## config.mk

```make
export PLATFORM = ihp-sg13g2
export DESIGN_NAME = cnn_pool_relu_stream
export DESIGN_NICKNAME = d
export VERILOG_FILES = /design/src/rtl/cnn_pool_relu_stream_pkg.sv /design/src/rtl/cnn_pool_relu_stream_max4_relu.sv /design/src/rtl/cnn_pool_relu_stream.sv
export SDC_FILE = /design/constraint.sdc
export NUM_CORES = 1
export LEC_CHECK = 0
export ABC_AREA = 1
export BUFFER_PORTS_ARGS = -buffer_cell sg13g2_buf_4
export CORE_MARGIN = 20
export CORE_UTILIZATION = 47
export CTS_CLUSTER_DIAMETER = 30
export DETAILED_ROUTE_END_ITERATION = 6
export GPL_TIMING_DRIVEN = 1
export PLACE_DENSITY = 0.68
export SYNTH_ARGS = -nofsm -noshare
export SYNTH_HDL_FRONTEND = slang
export SYNTH_SLANG_ARGS = --single-unit
```

## constraint.sdc

```tcl
create_clock -name clk -period 4.75 [get_ports clk]
set_clock_uncertainty 0.15 [all_clocks]
set_input_delay 0.475 -clock clk [delete_from_list [all_inputs] [get_ports clk]]
set_output_delay 0.475 -clock clk [all_outputs]
set_load 0.02 [all_outputs]
```

## src/rtl/cnn_pool_relu_stream_pkg.sv

```systemverilog
// Shared definitions for the pooled ReLU output stream: state encoding,
// flattened element indexing and pooled-dimension helpers.
package cnn_pool_relu_stream_pkg;

  localparam logic [0:0] ST_IDLE = 1'b0;
  localparam logic [0:0] ST_RUN  = 1'b1;

  // Flat element index of (c,y,x) in a channel-major, row-major map.
  function automatic int unsigned elem_idx(input int unsigned c,
                                           input int unsigned y,
                                           input int unsigned x,
                                           input int unsigned oy,
                                           input int unsigned ox);
    return (c * oy + y) * ox + x;
  endfunction

  // Output extent of a 2x2 stride-2 pooling along one dimension (OPX/OPY).
  function automatic int unsigned pooled_dim(input int unsigned d);
    return d / 2;
  endfunction

  // Register width able to count 0..n-1, never narrower than one bit.
  function automatic int unsigned cnt_width(input int unsigned n);
    return (n <= 1) ? 1 : $clog2(n);
  endfunction

endpackage

```

## src/rtl/cnn_pool_relu_stream_max4_relu.sv

```systemverilog
// Combinational max of four signed elements followed by a clamp at zero.
module cnn_max4_relu #(
  parameter int unsigned DATA_LEN = 20
) (
  input  logic [DATA_LEN-1:0] i_a,
  input  logic [DATA_LEN-1:0] i_b,
  input  logic [DATA_LEN-1:0] i_c,
  input  logic [DATA_LEN-1:0] i_d,
  output logic [DATA_LEN-1:0] o_y
);

  logic [DATA_LEN-1:0] w_m_ab;
  logic [DATA_LEN-1:0] w_m_cd;
  logic [DATA_LEN-1:0] w_m_all;

  // Two-level compare tree; selection only, so the most-negative value is safe.
  assign w_m_ab  = ($signed(i_a) > $signed(i_b)) ? i_a : i_b;
  assign w_m_cd  = ($signed(i_c) > $signed(i_d)) ? i_c : i_d;
  assign w_m_all = ($signed(w_m_ab) > $signed(w_m_cd)) ? w_m_ab : w_m_cd;

  assign o_y = w_m_all[DATA_LEN-1] ? '0 : w_m_all;

endmodule

```

## src/rtl/cnn_pool_relu_stream.sv

```systemverilog
// Captures one flattened feature map, then streams its 2x2 max-pooled,
// ReLU'd elements channel-major over a valid/ready handshake.
module cnn_pool_relu_stream
  import cnn_pool_relu_stream_pkg::*;
#(
  parameter int unsigned OCH      = 2,
  parameter int unsigned OX       = 4,
  parameter int unsigned OY       = 4,
  parameter int unsigned DATA_LEN = 20
) (
  input  logic                          clk,
  input  logic                          reset,
  input  logic                          i_soft_reset,
  input  logic                          i_in_valid,
  input  logic [OCH*OX*OY*DATA_LEN-1:0] i_in_fmap,
  output logic                          o_in_ready,
  output logic                          o_ot_valid,
  input  logic                          i_ot_ready,
  output logic [DATA_LEN-1:0]           o_ot_data,
  output logic                          o_ot_last,
  output logic                          o_busy
);

  localparam int unsigned OPX   = pooled_dim(OX);
  localparam int unsigned OPY   = pooled_dim(OY);
  localparam int unsigned NELEM = OCH * OX * OY;
  localparam int unsigned IW    = cnt_width(NELEM);
  localparam int unsigned CW_C  = cnt_width(OCH);
  localparam int unsigned CW_Y  = cnt_width(OPY);
  localparam int unsigned CW_X  = cnt_width(OPX);

  logic [0:0]          r_state;
  logic [CW_C-1:0]     r_c;
  logic [CW_Y-1:0]     r_py;
  logic [CW_X-1:0]     r_px;
  logic [DATA_LEN-1:0] r_buf [NELEM];

  logic [0:0]          w_state_nxt;
  logic [CW_C-1:0]     w_c_nxt;
  logic [CW_Y-1:0]     w_py_nxt;
  logic [CW_X-1:0]     w_px_nxt;
  logic                w_capture;
  logic                w_run;
  logic                w_last;
  logic [IW-1:0]       w_idx [4];
  logic [DATA_LEN-1:0] w_pooled;

  assign w_run  = (r_state == ST_RUN);
  assign w_last = w_run && (r_c == CW_C'(OCH - 1)) &&
                  (r_py == CW_Y'(OPY - 1)) && (r_px == CW_X'(OPX - 1));

  // Next state and counters; a transfer on the last beat wraps all counters.
  always_comb begin
    w_state_nxt = r_state;
    w_c_nxt     = r_c;
    w_py_nxt    = r_py;
    w_px_nxt    = r_px;
    w_capture   = 1'b0;
    if (r_state == ST_IDLE) begin
      if (i_in_valid) begin
        w_state_nxt = ST_RUN;
        w_capture   = 1'b1;
        w_c_nxt     = '0;
        w_py_nxt    = '0;
        w_px_nxt    = '0;
      end
    end else if (i_ot_ready) begin
      if (w_last) begin
        w_state_nxt = ST_IDLE;
      end
      if (r_px == CW_X'(OPX - 1)) begin
        w_px_nxt = '0;
        if (r_py == CW_Y'(OPY - 1)) begin
          w_py_nxt = '0;
          w_c_nxt  = (r_c == CW_C'(OCH - 1)) ? '0 : r_c + CW_C'(1);
        end else begin
          w_py_nxt = r_py + CW_Y'(1);
        end
      end else begin
        w_px_nxt = r_px + CW_X'(1);
      end
    end
  end

  always_ff @(posedge clk) begin
    if (reset || i_soft_reset) begin
      r_state <= ST_IDLE;
      r_c     <= '0;
      r_py    <= '0;
      r_px    <= '0;
      for (int i = 0; i < int'(NELEM); i++) begin
        r_buf[i] <= '0;
      end
    end else begin
      r_state <= w_state_nxt;
      r_c     <= w_c_nxt;
      r_py    <= w_py_nxt;
      r_px    <= w_px_nxt;
      if (w_capture) begin
        for (int i = 0; i < int'(NELEM); i++) begin
          r_buf[i] <= i_in_fmap[i*DATA_LEN +: DATA_LEN];
        end
      end
    end
  end

  // Window select: the four buffer elements under the current pooled position.
  always_comb begin
    for (int k = 0; k < 4; k++) begin
      w_idx[k] = IW'(elem_idx(32'(r_c),
                              2 * 32'(r_py) + 32'(k / 2),
                              2 * 32'(r_px) + 32'(k % 2),
                              OY, OX));
    end
  end

  cnn_max4_relu #(
    .DATA_LEN(DATA_LEN)
  ) u_max4_relu (
    .i_a(r_buf[w_idx[0]]),
    .i_b(r_buf[w_idx[1]]),
    .i_c(r_buf[w_idx[2]]),
    .i_d(r_buf[w_idx[3]]),
    .o_y(w_pooled)
  );

  assign o_in_ready = (r_state == ST_IDLE);
  assign o_busy     = w_run;
  assign o_ot_valid = w_run;
  assign o_ot_last  = w_last;
  assign o_ot_data  = w_run ? w_pooled : '0;

endmodule

```

# Word-level counts from Yosys, hierarchy flattened
# Memory sizes are Yosys's and may differ from the RTL's.
# Index checks and enable logic that the tools add are counted.
# totals
mem_count,1
out_inout_bits,24
wordCells,123
ff_bits,4
mem_bits_rw,640
inputBits,645
# op_classes
n_bitwise,33
n_mux,60
n_reduce_logical,8
n_lt_le_gt_ge,3
n_eq_ne,3
add_sub_neg,11
# mem_list
name,words,width,read_ports,rd_ports_with_merged_regs,wr,line_no,source
r_buf,32,20,4,0,32,cnn_pool_relu_stream.sv:36,logic [DATA_LEN-1:0] r_buf [NELEM];
# op_table
cell,count
two-way mux 20 bit,36
> comparator 20 bit,3
OR 1 bit,32
two-way mux 1 bit,23
two-way mux 19 bit,1
adder 5 x 2 -> 5 bit,2
"adder 2 x 1 -> 3 bit, second input constant",2
adder 5 x 3 -> 5 bit,1
adder 5 bit,1
"inequality test 2 x 1 -> 1 bit, second input constant",2
AND reduction 4 bit,1
"adder 1 bit, second input constant",3
adder 3 x 2 -> 3 bit,1
adder 3 bit,1
logical AND 1 bit,3
AND reduction 3 bit,1
"inequality test 2 bit, second input constant",1
AND reduction 2 bit,1
nonzero test 2 bit,1
logical OR 1 bit,1
NOT 1 bit,1

# Depth between registers and ports, before layout
# Gate-level depths: netlist of run 1.
# An unclocked memory read counts as a cell.
# depth
depth_word,10
depth_mapped,44
mapped_depth_nobuf,39

# Hierarchy
# Synthesis of run 1 repeated with hierarchy kept, for this count alone.
# unflattened
hier_cells,4844
hier_area_um2,69052.0
# by_module_without_submodules
module,n_inst,cells_each,area_per_inst_um2
cnn_pool_relu_stream,1,4345,64460.2
cnn_max4_relu,1,499,4591.8

# Worst setup path before layout of run 1
# OpenSTA, ideal clock, no wires.
# synth_timing
kind,reg2out
start,register r_c
end,output o_ot_data[6]
path_buffers,14
required_ps,4125
setup_slack_ps,1175
path_stages_with_launch,34
arrival_ps,2950
path_cell_list,dfrbpq_1 > buf_16 > buf_16 > buf_16 > buf_16 > buf_16 > buf_16 > buf_8 > buf_8 > buf_8 > o21ai_1 > a21o_1 > nand2_2 > a21oi_1 > nand3_1 > nor4_2 > a22oi_1 > nand2_1 > buf_4 > buf_16 > buf_16 > nand2_1 > o21ai_1 > xnor2_1 > nand3_1 > nor3_2 > nor2b_1 > nor3_1 > nand2_2 > nand2_2 > buf_8 > buf_16 > nand2_1 > nor2b_1
# synth_between
elab_chain_cells,9
# synth_lines
item,line_no,source
from (decl),cnn_pool_relu_stream.sv:33,logic [CW_C-1:0] r_c;
from (signal assigned),cnn_pool_relu_stream.sv:96,r_c <= w_c_nxt;
adder 3 x 2 -> 3 bit or adder 3 bit (tied branches),cnn_pool_relu_stream_pkg.sv:14,return (c * oy + y) * ox + x;
adder 5 x 2 -> 5 bit (tied with other cells),cnn_pool_relu_stream_pkg.sv:14,
memory (32 x 20 bit) (*),n/a,
> comparator 20 bit (on tied branches),"cnn_pool_relu_stream_max4_relu.sv:17, cnn_pool_relu_stream_max4_relu.sv:18",
two-way mux 20 bit (on tied branches),"cnn_pool_relu_stream_max4_relu.sv:17, cnn_pool_relu_stream_max4_relu.sv:18",
> comparator 20 bit,cnn_pool_relu_stream_max4_relu.sv:19,assign w_m_all = ($signed(w_m_ab) > $signed(w_m_cd)) ? w_m_ab : w_m_cd;
two-way mux 20 bit (*),cnn_pool_relu_stream_max4_relu.sv:19,
two-way mux 19 bit (*),cnn_pool_relu_stream_max4_relu.sv:21,assign o_y = w_m_all[DATA_LEN-1] ? '0 : w_m_all;
two-way mux 20 bit (*),cnn_pool_relu_stream.sv:131,assign o_ot_data = w_run ? w_pooled : '0;
to (decl),cnn_pool_relu_stream.sv:19,"output logic [DATA_LEN-1:0] o_ot_data,"
# Every way passes the cells marked *; elsewhere a longest branch is shown, timed or not.

# Final worst setup path of run 1
# layout_timing
start,register r_c
end,output o_ot_data[4]
# Same word-level chain as after synthesis.

==> impl_results.md, run 1 <==
- 1st-iter DRT viols: 2312
- NumNets Final: 6966
- Synthesis Warnings: 1
- Part of the power in the clock network: 52.3%
- Fin crit period: 4530 ps
- Startpoint types: register
- Switch share: 19.4%
- P_sw: 4030 uW
- Fin cells: 6469
- Worst IR drop on VDD: 0.0107 V
- Dpl cells: 5850
- Drt drc: 0
- Final setup viols: 0
- Seq pwr share: 36.6%
- Leak Pwr: 3.31 uW
- Placed inst area: 0.0765 sq mm
- Initial Util: 47.6%
- XOR/XNOR share of the synthesized area: 0.138%
- Synth Cell Area: 0.0633 sq mm
- Fmax: 221 MHz
- Routed Wire Length: 194000 um
- Num rows: 96
- Mux cell area share after synthesis: 0%
- Fin. Hold Viols: 0
- Remaining antenna violation count: 0
- H-tree Lvls: 5
- Final instance area: 0.0942 sq mm
- I/O pins: 669
- Compound-gate portion of the synthesized area: 19.0%
- Fill cells: 6027
- Diode count: 0
- Via count: 35200
- CTS root buffer: buf_16
- Largest family of logic cells by synthesized area: compound AO/OA/AOI/OAI gates
- Netlist cell types: 36
- Core box area: 0.133 sq mm
- Num CTS Buffers: 230
- Placer Congestion: 0.614
- Flop2flop setup slack: 1980 ps
- Slowest cell delay on critical path: 310 ps
- Logic gate share of total power: 11.2%
- HP Class: primary input to register
- Mean area per synthesized cell: 14.5 sq um
- Least-Margin Pin Slew: 388 ps
- PnR worst setup slack: 220 ps
- Pins over their fanout limit: 1
- Sequential-to-total area share from yosys stat: 49.9%
- Post-synthesis simple-gate area fraction: 17.2%
- Relative slew margins: 84.5%
- Flops & latches, synth: 644
- Number of global-route vias before repair: 34700
- Top cell type's share of synthesized area: 49.9%
- WHS: 81.0 ps
- Int Pwr: 16800 uW
- Largest area contributor in the netlist: dfrbpq_1
- Main area contributors after synthesis: dfrbpq_1 50%, o21ai_1 13%, nand2_1 12%
- CTS sink cnt: 644
- CP required: 4120 ps
- All-layer global routing usage: 14.4%
- CP Max Fanout: 8
- HPWL Detailed: 155000 um
- Die Area: 0.166 sq mm
- Die height: 407 um
- Number of I/O port buffers: 667
- CTS tree: built
- CTS Buffer Depth: 4
- DRT Pass-1 Iters: 5
- WS Path Type: register to output pin
- CP most frequent cell: nand2_2
- Number of well taps: 0
- Clock slew seen by the registers of the worst setup and hold paths: 20 ps
- Max_cap viols: 0
- Drt wl/cell: 29.9 um
- Area of the multi-input gates: 0.0234 sq mm
- Crit. End Element: output pin
- Share of layout cells above drive strength 1: 21.5%
- Clk Latency, worst-skew pair: 410 ps
- Post-Synthesis Cells: 4352
- Area growth syn-to-layout: 48.8%
- Sequential cell area: 0.0316 sq mm
- Pins over their slew limit: 0
- Routed vias/inst: 5.45
- CP max stage cell: o21ai_1
- Failing checks: max-fanout violations
- Initial antenna violation count: 0
- Period utilization: 95.4%
- Global-route wire length before repair: 268000 um
- Arrival @ worst endpoint: 3910 ps
- Grt ovf: 0
- P per Cell Area: 221 mW/mm^2
- Place WS: 139 ps
- Status: finished, violations left
- Largest net degree at the start of global routing: 17
- Die extent in x: 407 um
## path summary, 6_finish.rpt
kind                  start            end  cells after the start
min reg2reg     r_buf[0][5]    r_buf[0][5]                      2
min          i_in_fmap[596]  r_buf[29][16]                      3
max                     r_c   o_ot_data[4]                     29
max reg2reg          o_busy  r_buf[24][13]                     11
## power by group through the flow
stage / registers [uW] / logic [uW] / clock network, uW
floorplan: 7650 / 1210 / 0
global placement: 7660 / 1800 / 0
detailed placement: 7660 / 1810 / 0
CTS: 7610 / 1900 / 10900
global route: 7620 / 2480 / 11100
finish: 7610 / 2320 / 10900
## stage by stage
stage,TNS [ps],util [%],total power [uW]
global route,-2040,70.8,21200
global placement,0,57.5,9460
floorplan,0,-,8860
CTS,0,67.8,20400
finish,0,70.8,20800
detailed placement,0,57.5,9470
## final cells by class
| type | instances | area share, % |
|---|---|---|
| clock buffers | 282 | 12.7 |
| clock inverters | 98 | 0.734 |
| inverters | 709 | 4.16 |
| multi-input cells | 2706 | 24.9 |
| flip-flops and latches | 644 | 33.5 |
| tie cells | 645 | 4.97 |
| repair buffers | 1385 | 19.1 |
## cells in the final DEF, fill, tap and decap left out, types with 45 or more instances in the layout
| cell | synthesis | final |
|---|---|---|
| tiehi | 1 | 644 |
| buf_1 | 149 | 407 |
| nand2_2 | 24 | 93 |
| a22oi_1 | 45 | 45 |
| a21oi_1 | 276 | 260 |
| buf_2 | 10 | 85 |
| inv_2 | 2 | 69 |
| o21ai_1 | 938 | 938 |
| dlygate4sd3_1 | 0 | 119 |
| buf_16 | 35 | 262 |
| buf_4 | 24 | 702 |
| nor2_1 | 78 | 62 |
| and2_1 | 50 | 47 |
| buf_8 | 73 | 92 |
| nand3_1 | 123 | 123 |
| inv_1 | 705 | 726 |
| dfrbpq_1 | 644 | 642 |
| nand2_1 | 1035 | 966 |
## registers in the layout, summed over array words and instances (netlist names)
| register | flops |
|---|---|
| r_buf | 640 |
| r_px | 1 |
| r_py | 1 |
| r_c | 1 |
| o_busy | 1 |
## worst max-delay path: cells and delay by family, from the launching register on
kind | cells | cell delay, ps
AO/OA/AOI/OAI | 3 | 650
buffers and inverters | 8 | 820
AND/OR/NAND/NOR | 17 | 1660
XOR/XNOR | 1 | 90
flip-flops | 1 | 280
## Yosys cell counts, drive strengths merged
library cell,n
a21o,28
a21oi,288
a22oi,45
and2,50
and3,1
buf,291
dfrbpq,644
inv,709
nand2,1059
nand2b,35
nand3,123
nand3b,2
nand4,3
nor2,80
nor2b,31
nor3,12
nor4,4
o21ai,938
or2,1
tiehi,1
tielo,1
xnor2,5
xor2,1
## layer usage
metal	GRT usage [%]	wire, um	vias to the layer above
Metal1	-	-	17800
Metal2	33.6	95100	16200
Metal3	24.5	88900	1212
Metal4	0.198	9220	27
Metal5	0.0676	470	-
## timing repair
item / CTS / global route
setup buffers: 34 / 89
pin swaps: 15 / 110
endpoints found under the setup margin: 19 / 19
gates resized for setup: 50 / 365
hold buffers: 39 / 80
endpoints found under the hold margin: 39 / 80
## kinds of logic after synthesis
kind of cell / Yosys count
AOI/OAI and AO/OA: 1299
other: 2
buffers and inverters: 1000
and+or+nand+nor: 1401
xor gates and xnor gates: 6
DFF: 644
No activity file was read; power rests on OpenSTA's default activity.
==> run 2, diff against run 1 <==
--- a/config.mk
+++ b/config.mk
@@ -8,11 +8,11 @@
 export ABC_AREA = 1
 export BUFFER_PORTS_ARGS = -buffer_cell sg13g2_buf_4
 export CORE_MARGIN = 20
-export CORE_UTILIZATION = 47
-export CTS_CLUSTER_DIAMETER = 30
+export CORE_UTILIZATION = 30
+export CTS_CLUSTER_DIAMETER = 100
 export DETAILED_ROUTE_END_ITERATION = 6
 export GPL_TIMING_DRIVEN = 1
-export PLACE_DENSITY = 0.68
+export PLACE_DENSITY = 0.46
 export SYNTH_ARGS = -nofsm -noshare
 export SYNTH_HDL_FRONTEND = slang
 export SYNTH_SLANG_ARGS = --single-unit
==> impl_results.md, run 2 (synthesized netlist as in run 1, its figures left out) <==
- Status: finished, violations left
- Failing checks: max-fanout violations
- Remaining antenna violation count: 0
- PnR worst setup slack: 203 ps
- Global-route wire length before repair: 285000 um
- Routed vias/inst: 5.20
- Worst Hold Launch: i_in_fmap[218]
- WS Path Type: register to output pin
- Period utilization: 95.7%
- CP Max Fanout: 7
- Relative slew margins: 76.8%
- Number of flip-flops in the largest register: 640
- Pins over their slew limit: 0
- FF-to-FF End: r_buf[19][16]
- Leak Pwr: 8.17 uW
- Number of global-route vias before repair: 34200
- CP most frequent cell: nand2_2
- Largest net degree at the start of global routing: 17
- NumNets Final: 6749
- CP required: 4120 ps
- Most common cell after layout, fill and taps aside: nand2_1
- CTS tree: built
- HPWL Detailed: 176000 um
- Initial antenna violation count: 5
- WHS: 125 ps
- Drt wl/cell: 33.8 um
- Pins over their fanout limit: 1
- Crit-path leading delay family: simple AND/OR/NAND/NOR gates
- Routed Wire Length: 207000 um
- HP Class: primary input to register
- Area growth syn-to-layout: 33.8%
- Die Area: 0.249 sq mm
- Number of well taps: 0
- Largest register by flop count: r_buf
- P_sw: 3080 uW
- 1st-iter DRT viols: 1446
- Drt drc: 0
- Arrival @ worst endpoint: 3920 ps
- Core box area: 0.208 sq mm
- Flop2flop setup slack: 1880 ps
- Final instance area: 0.0847 sq mm
- Placer Congestion: 0.566
- Seq pwr share: 49.9%
- H-tree Lvls: 4
- Num CTS Buffers: 100
- Number of I/O port buffers: 667
- Worst IR drop on VDD: 0.00587 V
- Crit. End Element: output pin
- Initial Util: 30.4%
- Switch share: 20.2%
- Worst Reg2Reg Path Length in Cells: 13
- Setup tns final: 0 ps
- Max_cap viols: 0
- Fin crit period: 4550 ps
- Share of layout cells above drive strength 1: 18.9%
- Hold EP: r_buf[10][18]
- Pwr Total: 15200 uW
- Fmax: 220 MHz
- Clock slew seen by the registers of the worst setup and hold paths: 20 ps
- Grt ovf: 0
- Num rows: 120
- CP max stage cell: dfrbpq_2
- Place WS: -268 ps
- Final setup viols: 0
- Die extent in x: 499 um
- All-layer global routing usage: 10.5%
- Critical path buffer and inverter count: 9
- I/O pins: 669
- RSZ-0062 raised after global routing: yes
- CTS Buffer Depth: 3
- Slowest cell delay on critical path: 280 ps
- Diode count: 0
- Fin. Hold Viols: 0
- CTS sink cnt: 644
- Hold Path Depth: 3
- Int Pwr: 12100 uW
- Via count: 31800
- Startpoint types: register
- Die height: 499 um
- Most frequent cells in the layout: 971 x nand2_1, 938 x o21ai_1, 698 x buf_4
- P per Cell Area: 180 mW/mm^2
- DRT Pass-1 Iters: 5
- Logic gate share of total power: 15.1%
- CTS root buffer: buf_16
- Reg2Reg Launch Point: o_busy
- Least-Margin Pin Slew: 583 ps
- Placed inst area: 0.0766 sq mm
- Part of the power in the clock network: 35.0%
- Clk Latency, worst-skew pair: 360 ps
==> run 2: changes by cell type in the layout (fill, tap and decap cells not counted), moves of 29 or more <==
cell	change
inv_1	-29
buf_16	-140
buf_8	-36
buf_1	+30
dlygate4sd3_1	-116
inv_2	-56
==> run 2: through the flow <==
step / std cells / util [%]
after detailed placement: 5846 / 36.8
after global routing: 6122 / 40.7
after CTS: 6049 / 39.9
after global placement: 5846 / 36.8
after floorplan: 4995 / -
final: 6122 / 40.7
==> run 2: worst max path at each step <==
| stage | start | endpoint | slack [ps] | cells after the start |
|---|---|---|---|---|
| after floorplan | r_c | o_ot_data[6] | 1180 | 33 |
| after global placement | r_px | o_ot_data[18] | -230 | 44 |
| after detailed placement | r_c | o_ot_data[18] | -270 | 42 |
| after CTS | r_c | o_ot_data[7] | 1 | 34 |
| after global routing | r_c | o_ot_data[11] | -220 | 43 |
| final | r_c | o_ot_data[14] | 200 | 42 |
==> run 2: cell type report <==
class                      count  area [sq um]
fill                       13400        123000
clock inverter                 4          30.8
multi-input combinational   2706         23400
clock buffer                 116          5220
tie                          645          4680
sequential                   644         31600
timing repair buffer        1298         15900
inverter                     709          3920
==> run 2: power by group through the flow <==
stage | registers (uW) | logic [uW] | clock network [uW]
final | 7600 | 2300 | 5330
after global routing | 7610 | 2510 | 5580
after CTS | 7600 | 2030 | 5370
after detailed placement | 7660 | 1890 | 0
after global placement | 7660 | 1890 | 0
after floorplan | 7650 | 1210 | 0
==> run 2: worst min-delay path: cells and delay by family <==
kind / cells / cell delay, ps
buffers and inverters: 1 / 60
and+or+nand+nor: 1 / 30
AOI/OAI and AO/OA: 1 / 40
==> run 2: metal layers <==
metal   share of wire (%)  track usage, %  wire length, um  vias up
Metal4                1.4          0.0843             2940        6
Metal1                  -               -                -    17200
Metal2                 48            22.7            99900    14200
Metal5              0.028               0               58        -
Metal3                 50            19.3           104000      396
==> run 2: repair_timing <==
item                       4_1_cts  5_1_grt
setup endpoints to repair       19       19
cloned                           0        0
gates resized for setup        116      202
setup buffers                   82       76
hold buffers                     1        2
pin swaps                       53       89
hold endpoints to repair         1        2
==> run 3, diff against run 2 <==
--- a/config.mk
+++ b/config.mk
@@ -13,6 +13,7 @@
 export DETAILED_ROUTE_END_ITERATION = 6
 export GPL_TIMING_DRIVEN = 1
 export PLACE_DENSITY = 0.46
+export RECOVER_POWER = 25
 export SYNTH_ARGS = -nofsm -noshare
 export SYNTH_HDL_FRONTEND = slang
 export SYNTH_SLANG_ARGS = --single-unit
==> impl_results.md, run 3 (synthesized netlist as in run 1, its figures left out) <==
- Die Area: 0.249 sq mm
- NumNets Final: 6749
- Crit path depth: 42
- Drt wl/cell: 33.8 um
- Fmax: 221 MHz
- CP most frequent cell: nand2_2
- H-tree Lvls: 4
- Worst IR drop on VDD: 0.00583 V
- Leak Pwr: 8.18 uW
- Startpoint types: register
- Initial antenna violation count: 5
- Slowest cell delay on critical path: 280 ps
- CP Max Fanout: 7
- Drt drc: 0
- Place WS: -268 ps
- Initial Util: 30.4%
- Routed Wire Length: 207000 um
- Final instance area: 0.0847 sq mm
- Crit. End Element: output pin
- All-layer global routing usage: 10.5%
- Worst Reg2Reg Path Length in Cells: 11
- GRT Metal4 Usage: 0.0843%
- Wire length on Metal3: 104000 um
- CTS tree: built
- Remaining antenna violation count: 0
- Grt Metal2 use: 22.7%
- 1st-iter DRT viols: 1489
- Diode count: 0
- Status: finished, violations left
- WS Path Type: register to output pin
- HP Class: primary input to register
- P per Cell Area: 180 mW/mm^2
- Max_cap viols: 0
- Most frequent cells in the layout: 971 x nand2_1, 938 x o21ai_1, 697 x inv_1
- GRT busiest layer: Metal2
- Failing checks: max-fanout violations
- CTS sink cnt: 644
- Final setup viols: 0
- RSZ-0062 raised after global routing: yes
- Placed inst area: 0.0766 sq mm
- Die height: 499 um
- Number of global-route vias before repair: 34200
- Number of I/O port buffers: 667
- Routed vias/inst: 5.21
- Hold Path Depth: 3
- I/O pins: 669
- Crit-path leading delay family: simple AND/OR/NAND/NOR gates
- Period utilization: 95.4%
- Clk Latency, worst-skew pair: 360 ps
- Metal3 usage: 19.3%
- Arrival @ worst endpoint: 3910 ps
- Critical path buffer and inverter count: 9
- Number of flip-flops in the largest register: 640
- DRT Pass-1 Iters: 5
- Area growth syn-to-layout: 33.8%
- PnR worst setup slack: 217 ps
- HPWL Detailed: 176000 um
- Fin. Hold Viols: 0
- Die extent in x: 499 um
- Num rows: 120
- Pins over their fanout limit: 1
- Number of well taps: 0
- Via count: 31900
- Global-route wire length before repair: 285000 um
- Most common cell after layout, fill and taps aside: nand2_1
- Placer Congestion: 0.566
- WL Metal2: 99600 um
- Routed wl Metal4: 3200 um
- Pins over their slew limit: 0
- Largest net degree at the start of global routing: 17
- Num CTS Buffers: 100
- CTS Buffer Depth: 3
- CTS root buffer: buf_16
- Share of layout cells above drive strength 1: 18.8%
- Fin crit period: 4530 ps
- CP max stage cell: dfrbpq_2
- Grt ovf: 0
- CP required: 4120 ps
- Core box area: 0.208 sq mm
- Relative slew margins: 76.5%
- Clock slew seen by the registers of the worst setup and hold paths: 20 ps
- Largest register by flop count: r_buf
- Least-Margin Pin Slew: 588 ps
-- run 3: worst reg2reg max path, stage delays in order (launching register included) --
cell,delay (ps)
dfrbpq_1,260
inv_1,200
nand2_1,140
nor2_1,400
buf_1,440
buf_1,290
buf_1,200
buf_1,160
buf_1,170
buf_1,170
nand2_1,80
o21ai_1,50
-- run 3: area by class of cell --
type	instances	area (sq um)
fill	13400	123000
clock inverter	4	30.8
timing repair buffer	1298	15800
multi-input combinational	2706	23400
inverter	709	3920
clock buffer	116	5220
tie	645	4680
sequential	644	31600
-- run 3: timing repair --
item	CTS	global route
setup buffers	82	76
endpoints found under the hold margin	1	2
resized for setup	116	202
pin swaps	53	89
hold buffers	1	2
setup endpoints to repair	19	19
-- run 3: routing by layer --
metal | part of all wire, % | up-vias
Metal1 | - | 17200
Metal2 | 48 | 14200
Metal3 | 50 | 419
Metal4 | 1.5 | 12
Metal5 | 0.036 | -
-- run 3: worst paths after layout --
check | start | end | slack, ps
setup / recovery | r_c | o_ot_data[14] | 220
hold / removal | i_in_fmap[218] | r_buf[10][18] | 130
setup reg to reg | o_busy | r_buf[3][15] | 1900
hold reg to reg | r_buf[18][12] | r_buf[18][12] | 140
-- run 3: per-stage QoR --
| step | hold slack (ps) | setup TNS [ps] | power, uW | cells | utilization (%) |
|---|---|---|---|---|---|
| floorplan | 116 | 0 | 8860 | 4995 | - |
| global placement | 129 | -842 | 9560 | 5846 | 36.8 |
| detailed placement | 133 | -1650 | 9550 | 5846 | 36.8 |
| CTS | 2.23 | 0 | 15000 | 6049 | 39.9 |
| global route | 0.527 | -3160 | 15700 | 6122 | 40.7 |
| finish | 126 | 0 | 15200 | 6122 | 40.7 |
-- run 3: report_power, final --
| group | internal, uW | switching [uW] |
|---|---|---|
| clock network | 3520 | 1810 |
| registers | 7560 | 42.5 |
| logic | 1070 | 1230 |
| total | 12100 | 3080 |
